<file path="config.mk">
export PLATFORM = asap7
export DESIGN_NAME = lut_port_arbiter_flat
export DESIGN_NICKNAME = d
export VERILOG_FILES = /design/src/rtl/lut_port_arbiter_pkg.sv /design/src/rtl/lut_port_arbiter_if.sv /design/src/rtl/lut_port_arbiter_rr_arbiter2.sv /design/src/rtl/lut_port_arbiter.sv /design/src/flat_wrapper.sv
export SDC_FILE = /design/constraint.sdc
export NUM_CORES = 1
export LEC_CHECK = 0
export ABC_CLOCK_PERIOD_IN_PS = 421
export BUFFER_PORTS_ARGS = -buffer_cell BUFx2_ASAP7_75t_R
export CAP_MARGIN = 20
export CELL_PAD_IN_SITES_DETAIL_PLACEMENT = 1
export CELL_PAD_IN_SITES_GLOBAL_PLACEMENT = 2
export CORE_ASPECT_RATIO = 0.75
export CORE_MARGIN = 3
export CORE_UTILIZATION = 26
export CORNER = TC
export CTS_CLUSTER_SIZE = 8
export DETAILED_ROUTE_END_ITERATION = 12
export PLACE_DENSITY = 0.83
export SLEW_MARGIN = 20
export SYNTH_ARGS = -nofsm -noshare
export SYNTH_HDL_FRONTEND = slang
export SYNTH_SLANG_ARGS = --single-unit
</file>
<file path="constraint.sdc">
# times in ps, capacitances in fF
create_clock -name clk -period 421 [get_ports clk]
set_input_delay 84.2 -clock clk [delete_from_list [all_inputs] [get_ports clk]]
set_output_delay 84.2 -clock clk [all_outputs]
set_load 1 [all_outputs]
</file>
<file path="src/rtl/lut_port_arbiter_pkg.sv">
// Shared constants for the OLED curve-LUT port arbiter: LUT geometry and requester IDs.
package lut_port_arbiter_pkg;

  localparam int LUT_NUM_ENTRIES = 19;
  localparam int LUT_DATA_WIDTH  = 8;
  localparam int LUT_ADDR_WIDTH  = 8;

  // Requester 0 is the brightness/fade engine, requester 1 the pixel colour mapper.
  typedef enum logic {
    REQ_FADE = 1'b0,
    REQ_CMAP = 1'b1
  } req_id_e;

endpackage

</file>
<file path="src/rtl/lut_port_arbiter_if.sv">
// Requester handshakes and LUT RAM port bundled for the curve-LUT arbiter.
interface lut_port_arbiter_if
  import lut_port_arbiter_pkg::*;
#(
  parameter int ADDR_WIDTH = LUT_ADDR_WIDTH,
  parameter int DATA_WIDTH = LUT_DATA_WIDTH
);

  logic                  req0;
  logic [ADDR_WIDTH-1:0] addr0;
  logic                  gnt0;
  logic                  rvalid0;
  logic [DATA_WIDTH-1:0] rdata0;
  logic                  oob0;

  logic                  req1;
  logic [ADDR_WIDTH-1:0] addr1;
  logic                  gnt1;
  logic                  rvalid1;
  logic [DATA_WIDTH-1:0] rdata1;
  logic                  oob1;

  logic [ADDR_WIDTH-1:0] ram_addr;
  logic [DATA_WIDTH-1:0] ram_dout;

  // The master side is the requesters together with the LUT RAM sitting beside the arbiter.
  modport slave (
    input  req0, addr0, req1, addr1, ram_dout,
    output gnt0, rvalid0, rdata0, oob0,
    output gnt1, rvalid1, rdata1, oob1,
    output ram_addr
  );

  modport master (
    output req0, addr0, req1, addr1, ram_dout,
    input  gnt0, rvalid0, rdata0, oob0,
    input  gnt1, rvalid1, rdata1, oob1,
    input  ram_addr
  );

endinterface

</file>
<file path="src/rtl/lut_port_arbiter_rr_arbiter2.sv">
// Two-way round-robin grant logic; the priority flips to the other requester after every grant.
module rr_arbiter2
  import lut_port_arbiter_pkg::*;
(
  input  logic clk,
  input  logic rst_n,
  input  logic req0,
  input  logic req1,
  output logic gnt0,
  output logic gnt1
);

  req_id_e prio_q;
  req_id_e prio_d;

  always_comb begin
    gnt0   = 1'b0;
    gnt1   = 1'b0;
    prio_d = prio_q;
    // Grants are suppressed while reset is asserted so nothing enters the pipeline.
    if (rst_n) begin
      if (req0 && (!req1 || prio_q == REQ_FADE)) begin
        gnt0 = 1'b1;
      end else if (req1) begin
        gnt1 = 1'b1;
      end
    end
    if (gnt0) begin
      prio_d = REQ_CMAP;
    end else if (gnt1) begin
      prio_d = REQ_FADE;
    end
  end

  always_ff @(posedge clk or negedge rst_n) begin
    if (!rst_n) begin
      prio_q <= REQ_FADE;
    end else begin
      prio_q <= prio_d;
    end
  end

endmodule

</file>
<file path="src/rtl/lut_port_arbiter.sv">
// Shares the single-port curve LUT between two requesters; one lookup per cycle,
// data returned two cycles after the grant and steered back to its owner.
module lut_port_arbiter
  import lut_port_arbiter_pkg::*;
#(
  parameter int DATA_WIDTH  = LUT_DATA_WIDTH,
  parameter int ADDR_WIDTH  = LUT_ADDR_WIDTH,
  parameter int NUM_ENTRIES = LUT_NUM_ENTRIES
)(
  input  logic                clk,
  input  logic                rst_n,
  lut_port_arbiter_if.slave   bus
);

  localparam logic [ADDR_WIDTH-1:0] MAX_ADDR  = ADDR_WIDTH'(NUM_ENTRIES - 1);
  localparam logic [DATA_WIDTH-1:0] ZERO_DATA = '0;

  // Returns {clamped flag, in-range address}.
  function automatic logic [ADDR_WIDTH:0] clamp_addr(input logic [ADDR_WIDTH-1:0] a);
    if (a > MAX_ADDR) begin
      return {1'b1, MAX_ADDR};
    end
    return {1'b0, a};
  endfunction

  logic                  gnt0;
  logic                  gnt1;
  logic [ADDR_WIDTH-1:0] sel_addr;
  logic [ADDR_WIDTH:0]   clamped;

  logic [ADDR_WIDTH-1:0] ram_addr_p1;
  logic                  vld_p1;
  req_id_e               own_p1;
  logic                  oob_p1;

  logic                  vld_p2;
  req_id_e               own_p2;
  logic                  oob_p2;

  rr_arbiter2 u_arb (
    .clk   (clk),
    .rst_n (rst_n),
    .req0  (bus.req0),
    .req1  (bus.req1),
    .gnt0  (gnt0),
    .gnt1  (gnt1)
  );

  assign bus.gnt0 = gnt0;
  assign bus.gnt1 = gnt1;
  assign sel_addr = gnt1 ? bus.addr1 : bus.addr0;
  assign clamped  = clamp_addr(sel_addr);

  // Stage 1: latch the granted, clamped address into the RAM address register.
  always_ff @(posedge clk or negedge rst_n) begin
    if (!rst_n) begin
      ram_addr_p1 <= '0;
      vld_p1      <= 1'b0;
      own_p1      <= REQ_FADE;
      oob_p1      <= 1'b0;
    end else begin
      vld_p1 <= gnt0 | gnt1;
      if (gnt0 | gnt1) begin
        ram_addr_p1 <= clamped[ADDR_WIDTH-1:0];
        own_p1      <= gnt1 ? REQ_CMAP : REQ_FADE;
        oob_p1      <= clamped[ADDR_WIDTH];
      end
    end
  end

  assign bus.ram_addr = ram_addr_p1;

  // Stage 2: tag travels alongside the RAM's own output register.
  always_ff @(posedge clk or negedge rst_n) begin
    if (!rst_n) begin
      vld_p2 <= 1'b0;
      own_p2 <= REQ_FADE;
      oob_p2 <= 1'b0;
    end else begin
      vld_p2 <= vld_p1;
      own_p2 <= own_p1;
      oob_p2 <= oob_p1;
    end
  end

  // Response: stale RAM output is masked whenever no tagged lookup is present.
  assign bus.rvalid0 = vld_p2 && (own_p2 == REQ_FADE);
  assign bus.rvalid1 = vld_p2 && (own_p2 == REQ_CMAP);
  assign bus.rdata0  = bus.rvalid0 ? bus.ram_dout : ZERO_DATA;
  assign bus.rdata1  = bus.rvalid1 ? bus.ram_dout : ZERO_DATA;
  assign bus.oob0    = oob_p2 & bus.rvalid0;
  assign bus.oob1    = oob_p2 & bus.rvalid1;

endmodule

</file>
<file path="src/flat_wrapper.sv">
// flat-port wrapper written by rule: the top's interface ports become plain ports
module lut_port_arbiter_flat import lut_port_arbiter_pkg::*;
#(
  parameter int DATA_WIDTH  = LUT_DATA_WIDTH,
  parameter int ADDR_WIDTH  = LUT_ADDR_WIDTH,
  parameter int NUM_ENTRIES = LUT_NUM_ENTRIES
)
  (clk, rst_n, bus_req0, bus_addr0, bus_req1, bus_addr1, bus_ram_dout, bus_gnt0, bus_rvalid0, bus_rdata0, bus_oob0, bus_gnt1, bus_rvalid1, bus_rdata1, bus_oob1, bus_ram_addr);
  lut_port_arbiter_if #(.ADDR_WIDTH(ADDR_WIDTH), .DATA_WIDTH(DATA_WIDTH)) bus_i ();
  input  logic clk;
  input  logic rst_n;
  input wire logic [$bits(bus_i.req0)-1:0] bus_req0;
  input wire logic [$bits(bus_i.addr0)-1:0] bus_addr0;
  input wire logic [$bits(bus_i.req1)-1:0] bus_req1;
  input wire logic [$bits(bus_i.addr1)-1:0] bus_addr1;
  input wire logic [$bits(bus_i.ram_dout)-1:0] bus_ram_dout;
  output wire logic [$bits(bus_i.gnt0)-1:0] bus_gnt0;
  output wire logic [$bits(bus_i.rvalid0)-1:0] bus_rvalid0;
  output wire logic [$bits(bus_i.rdata0)-1:0] bus_rdata0;
  output wire logic [$bits(bus_i.oob0)-1:0] bus_oob0;
  output wire logic [$bits(bus_i.gnt1)-1:0] bus_gnt1;
  output wire logic [$bits(bus_i.rvalid1)-1:0] bus_rvalid1;
  output wire logic [$bits(bus_i.rdata1)-1:0] bus_rdata1;
  output wire logic [$bits(bus_i.oob1)-1:0] bus_oob1;
  output wire logic [$bits(bus_i.ram_addr)-1:0] bus_ram_addr;
  assign bus_i.req0 = bus_req0;
  assign bus_i.addr0 = bus_addr0;
  assign bus_i.req1 = bus_req1;
  assign bus_i.addr1 = bus_addr1;
  assign bus_i.ram_dout = bus_ram_dout;
  assign bus_gnt0 = bus_i.gnt0;
  assign bus_rvalid0 = bus_i.rvalid0;
  assign bus_rdata0 = bus_i.rdata0;
  assign bus_oob0 = bus_i.oob0;
  assign bus_gnt1 = bus_i.gnt1;
  assign bus_rvalid1 = bus_i.rvalid1;
  assign bus_rdata1 = bus_i.rdata1;
  assign bus_oob1 = bus_i.oob1;
  assign bus_ram_addr = bus_i.ram_addr;
  lut_port_arbiter #(.DATA_WIDTH(DATA_WIDTH), .ADDR_WIDTH(ADDR_WIDTH), .NUM_ENTRIES(NUM_ENTRIES)) u_core (.clk(clk), .rst_n(rst_n), .bus(bus_i));
endmodule
</file>
==> metrics.md, run 1 <==
| Metric | Value |
|---|---|
| Pins Over Slew Limit | 0 |
| Layout area overhead | 48.9% |
| Routed wl M4 | 60 um |
| Arr. time, crit path | 244 ps |
| Cell count of the worst reg-to-reg path | 4 |
| ANT cells | 0 |
| Unrepaired setup endpoints after global routing | false |
| CP Capture Type | output pin |
| Wire length on M2 | 100 um |
| Die width | 13.7 um |
| Per-cell routed wire length | 2.15 um |
| Post-cts gate resize count | 0 |
| Min cycle time layout | 328 ps |
| All-Layer GR Usage | 3.11% |
| Setup TNS | 0 ps |
| Required time of the critical path | 337 ps |
| DRC Markers | 0 |
| Core Region | 41.4 sq um |
| Flops & latches, synth | 12 |
| Setup violations, final | 0 |
| Share of layout cells above drive strength 1 | 48.4% |
| Row Count | 20 |
| DR vias | 1074 |
| IO Count | 58 |
| Worst Setup Start Kind | flop |
| Final Util | 41.9% |
| Cts bufs inserted | 3 |
| Via density | 5.45 |
| CTS Root Buffer Type | BUFx2 |
| Congestion Overflow GR | 0 |
| First DRT Iteration DRCs | 25 |
| Synth area leader | DFFASRHQNx1 |
| DR WL M3 | 177 um |
| First-pass DRT Iterations | 4 |
| Synth Area per Inst | 0.128 sq um |
| Clock transition at the registers of the reported paths | 22 ps |
| Sequential area share after synthesis | 39.0% |
| Yosys cell types | 20 |
| Total Power | 0.0939 mW |
| Vias in the first global route | 1126 |
| Pleak | 12.3 nW |
| Most common cell after layout, fill and taps aside | BUFx2 |
| IO buf count | 54 |
| Pwr dens | 5410 nW/um^2 |
| CTS tree | built |
| Max-slew headroom | 71.4% |
| Die area | 162 sq um |
| VDD IR max | 0.00120 V |
| Cells after Synth | 91 |
| WS Path Type | reg -> out |
| Top cell type's share of synthesized area | 39.0% |
| Nets | 186 |
| Half-perimeter wire length after placement | 389 um |
| First-pass GRT wire length | 618 um |
| CP max FO | 12 |
| Most frequent cells in the layout | 57 x BUFx2, 16 x INVx1, 13 x AND3x1 |
| Synth Cell Area | 11.6 sq um |
| Die Ht | 11.8 um |
| # Post-CTS Setup Buffers | 0 |
| H-tree depth | 1 |
| Fill cells | 292 |
| Antenna Nets Post-Route | 0 |
| Largest net degree at the start of global routing | 17 |
| Clock Path Buffers | 2 |
| Clock Skews | 2.44 ps |
| Sink Count | 12 |
| Max-cap viol count | 0 |
| Initial Util | 28.1% |
| Fmax | 3050 MHz |
| Highest routed metal layer | M5 |
| RD Place Congestion | 0.475 |
| Yosys Warn Count | 1 |
| Hold Buf Count CTS | 0 |
| Skew-Pair Late Insertion Delay | 41 ps |
| Routed wire length | 424 um |
| Actual slew at the worst max-slew pin | 91.5 ps |
| Period utilization | 78.0% |
| Hold Path Class | in -> async |
| Fin. Hold Viols | 0 |
| Synth area leaders | DFFASRHQNx1 39%, AND3x1 9.8%, AND2x2 7.5%, AOI211x1 6.0%, INVx1 6.0% |
| Status | finished clean |
==> report_power, final <==
| part | leakage (nW) | internal [mW] | switching (mW) |
|---|---|---|---|
| logic | 9.78 | 0.0156 | 0.0153 |
| clock network | 0.443 | 0.0152 | 0.0111 |
| registers | 2.11 | 0.0322 | 0.00457 |
==> Yosys cell counts <==
| cell type | instances |
|---|---|
| INVx1 | 16 |
| AND2x4 | 1 |
| NAND2x1 | 4 |
| OR5x2 | 1 |
| AND5x1 | 2 |
| TIEHIx1 | 1 |
| NOR2x1 | 2 |
| AND3x1 | 13 |
| OA211x2 | 4 |
| BUFx2 | 5 |
| AND2x2 | 10 |
| TIELOx1 | 1 |
| DFFASRHQNx1 | 12 |
| OR3x1 | 3 |
| NAND2x2 | 1 |
| AO211x2 | 1 |
| NAND3x1 | 1 |
| AO21x1 | 4 |
| OAI21x1 | 5 |
| AOI211x1 | 4 |
==> flip-flops by register name, indices dropped and copies added, names as in the netlist <==
signal / count
u_core.bus.ram_addr: 5
u_core.oob_p1: 1
u_core.oob_p2: 1
u_core.own_p1: 1
u_core.own_p2: 1
u_core.u_arb.prio_q: 1
u_core.vld_p1: 1
u_core.vld_p2: 1
==> area by class of cell <==
class                   count  area (sq um)  share of cell area, %
inverters                  16         0.700                   4.03
multi-input cells          56          5.95                   34.3
tie cells                  15         0.656                   3.78
well taps                  40          1.17                   6.72
clock buffers               4         0.394                   2.27
flip-flops and latches     12          4.55                   26.2
repair buffers             54          3.94                   22.7
==> per-stage QoR <==
stage | hold WS (ps) | worst slack (ps) | instances | instance area [sq um]
floorplan | 46.6 | 169 | 104 | 12.2
global placement | 47.1 | 106 | 193 | 17.0
detailed placement | 47.6 | 102 | 193 | 17.0
CTS | 44.6 | 91.9 | 197 | 17.4
global route | 44.4 | 77.6 | 197 | 17.4
finish | 44.3 | 92.7 | 197 | 17.4
==> cells by family after synthesis <==
family | after synthesis | share of synthesized area [%]
compound gates | 18 | 20.0
flops | 12 | 39.0
buf+inv | 21 | 9.14
simple gates | 38 | 31.0
other cells | 2 | 0.751
==> layer usage <==
metal,vias to the layer above,GRT usage (%)
M7,-,0
M6,0,0
M5,0,3.46
M4,47,2.64
M3,93,5.52
M2,515,4.13
M1,419,-
==> final timing paths <==
path,from,end,slack [ps]
min,rst_n,u_core.bus.ram_addr[1]$_DFFE_PN0P_,44
min in group clk,u_core.vld_p1$_DFF_PN0_,u_core.vld_p2$_DFF_PN0_,47
max reg2reg,u_core.u_arb.prio_q$_DFFE_PN0P_,u_core.bus.ram_addr[0]$_DFFE_PN0P_,150
min reg2reg,u_core.vld_p1$_DFF_PN0_,u_core.vld_p2$_DFF_PN0_,47
max in group asynchronous,rst_n,u_core.u_arb.prio_q$_DFFE_PN0P_,354
max,u_core.own_p2$_DFF_PN0_,bus_rdata1[3],93
==> critical path, cell delays in order, from the launching register on <==
cell and delay, ps:
DFFASRHQNx1 95, NOR2x1 51, AND2x2 34, BUFx2 20
(Power assumes the default switching activity.)
==> run 2, diff against run 1 <==
- ABC_CLOCK_PERIOD_IN_PS: 421 -> 300
- CORE_UTILIZATION: 26 -> 22
- PLACE_DENSITY: 0.83 -> 0.75
- clock period: 421 -> 300 ps (I/O delays scaled with it)
==> run 2 against run 1 <==
Effect of this change:
- non-clock buffer count increased by 4
- sequential cell count did not move
- via count down 1.2%
- total power is 43% higher
- largest cell class unchanged
- highest routed layer unchanged
- critical path depth is 1 higher
==> metrics.md, run 2 (synthesized netlist as in run 1, its figures left out) <==
| Metric | Value |
|---|---|
| Half-perimeter wire length after placement | 402 um (+3.3%) |
| CTS tree | built |
| Worst setup path end | bus_gnt1 |
| Required time of the critical path | 240 ps (-97 ps) |
| Arr. time, crit path | 229 ps (-15 ps) |
| Pins Over Slew Limit | 0 (unchanged) |
| Nets | 190 (+2.2%) |
| Max-cap viol count | 0 (unchanged) |
| Routed wire length | 437 um (+3.1%) |
| Max reg flops | 5 (unchanged) |
| First-pass DRT Iterations | 2 (-2) |
| Crit. Startpoint | u_core.u_arb.prio_q$_DFFE_PN0P_ |
| Status | finished clean |
| Most common cell after layout, fill and taps aside | BUFx2 |
| Cell count of the worst reg-to-reg path | 4 (unchanged) |
| IO buf count | 54 (unchanged) |
| Congestion Overflow GR | 0 (unchanged) |
| Pwr dens | 7560 nW/um^2 (+40%) |
| Clock Skews | 2.68 ps (+0.243 ps) |
| Reg area | 4.55 sq um (unchanged) |
| Core Region | 49.7 sq um (+20%) |
| Most frequent cells in the layout | 57 x BUFx2, 16 x INVx1, 13 x AND3x1 |
| Clock transition at the registers of the reported paths | 23 ps (+2 ps) |
| ANT cells | 0 (unchanged) |
| Skew-Pair Late Insertion Delay | 41 ps (about the same) |
| Row Count | 22 (+10%) |
| First DRT Iteration DRCs | 4 (-84%) |
| Share of layout cells above drive strength 1 | 49.7% (+1.3 points) |
| FF-to-FF Start | u_core.u_arb.prio_q$_DFFE_PN0P_ |
| H-tree depth | 1 (unchanged) |
| DR WL M3 | 136 um (-23%) |
| Die Ht | 12.3 um (+4.3%) |
| WS Path Type | reg -> out |
| CP max FO | 9 (-3) |
| Pleak | 12.8 nW (+3.5%) |
| Per-cell routed wire length | 2.13 um (-0.96%) |
| VDD IR max | 0.00202 V (+69%) |
| Wire length on M2 | 175 um (+75%) |
| Routed wl M4 | 92 um (+53%) |
| DRC Markers | 0 (unchanged) |
| Finished Layout Cells | 205 (+4.1%) |
| Clock Path Buffers | 2 (unchanged) |
| Actual slew at the worst max-slew pin | 63.9 ps (-27.6 ps) |
| Final setup margin | 11.3 ps (-81.4 ps) |
| CP Capture Type | output pin |
| Die area | 177 sq um (+9.4%) |
| Fmax | 3460 MHz |
| Fin. Hold Viols | 0 (unchanged) |
| CTS Root Buffer Type | BUFx2 |
| Post-cts gate resize count | 0 (unchanged) |
| Hold Path Class | in -> async |
| First-pass GRT wire length | 637 um (+3.1%) |
| Placed cells | 200 (+3.6%) |
| Worst Setup Start Kind | flop |
| Pre-CTS WS | 33.3 ps (-69.2 ps) |
| Layout area overhead | 52.9% |
| Sink Count | 12 (unchanged) |
| Die width | 14.4 um (+4.9%) |
| All-Layer GR Usage | 2.93% (-0.17 points) |
| Period utilization | 96.2% |
| DR vias | 1061 (-1.2%) |
| Via density | 5.18 (-5.1%) |
| Largest net degree at the start of global routing | 16 (-1) |
| Vias in the first global route | 1041 (-7.5%) |
| Reg-to-reg slack, setup | 36 ps (-115 ps) |
| Max-slew headroom | 80.0% (+8.6 points) |
| Cts bufs inserted | 3 (unchanged) |
| Fill cells | 333 (+14%) |
| Antenna Nets Post-Route | 0 (unchanged) |
| Initial Util | 23.4% (-4.7 points) |
| Min cycle time layout | 289 ps |
| RD Place Congestion | 0.471 (-0.74%) |
| Setup violations, final | 0 (unchanged) |
| IO Count | 58 (unchanged) |
| Multi-input gate area | 5.95 sq um (unchanged) |
| Reg-to-Reg End | u_core.bus.ram_addr[3]$_DFFE_PN0P_ |
run 2: cell types whose count changed in the layout (fill, tap and decap cells not counted), sizes merged:
cell / before / now
BUF: 58 / 62
run 2: area by class of cell:
class	instances	share of cell area [%]
clock buffer	4	2.21
inverter	16	3.93
multi-input combinational	56	33.4
sequential	12	25.5
tap	44	7.20
tie	15	3.68
timing repair buffer	58	24.1
run 2: layer usage:
| layer | GRT usage (%) | vias up | share of wire (%) |
|---|---|---|---|
| M1 | - | 427 | - |
| M2 | 5.99 | 546 | 40 |
| M3 | 3.83 | 69 | 31 |
| M4 | 3.52 | 19 | 21 |
| M5 | 1.46 | 0 | 7.6 |
| M6 | 0 | 0 | 0 |
| M7 | 0 | - | 0 |
run 2: what timing repair did:
item	CTS	global route
endpoints found under the setup margin	0	1
setup buffers	0	1
hold endpoints to repair	0	0
hold buffers	0	0
run 2: worst max-delay path: stages, from the launching register on:
cell	delay, ps
DFFASRHQNx1	80
NAND2x2	37
NAND2x1	27
INVx1	20
BUFx2	23
run 2: worst min path at each step:
stage | depth (start not counted) | end | start | slack [ps]
floorplan | 0 | u_core.bus.ram_addr[0]$_DFFE_PN0P_ | rst_n | 39
global placement | 1 | u_core.vld_p2$_DFF_PN0_ | u_core.vld_p1$_DFF_PN0_ | 47
detailed placement | 1 | u_core.vld_p2$_DFF_PN0_ | u_core.vld_p1$_DFF_PN0_ | 49
CTS | 2 | u_core.bus.ram_addr[0]$_DFFE_PN0P_ | rst_n | 30
global route | 2 | u_core.bus.ram_addr[0]$_DFFE_PN0P_ | rst_n | 29
finish | 2 | u_core.bus.ram_addr[0]$_DFFE_PN0P_ | rst_n | 30
run 2: power breakdown:
group	switching (mW)	leakage, nW	internal [mW]
clock network	0.0159	0.443	0.0213
logic	0.0237	10.2	0.0240
registers	0.00475	2.11	0.0451
total	0.0443	12.8	0.0904
run 2: through the flow:
stage | instance area [sq um] | power [mW] | hold slack (ps) | utilization [%] | TNS [ps]
finish | 17.8 | 0.135 | 30.3 | 35.8 | 0
global route | 17.8 | 0.141 | 29.0 | 35.8 | -0.335
CTS | 17.7 | 0.135 | 30.2 | 35.7 | 0
detailed placement | 17.3 | 0.0985 | 48.5 | 34.9 | 0
global placement | 17.3 | 0.0978 | 47.0 | 34.9 | 0
floorplan | 12.2 | 0.0769 | 38.8 | - | 0
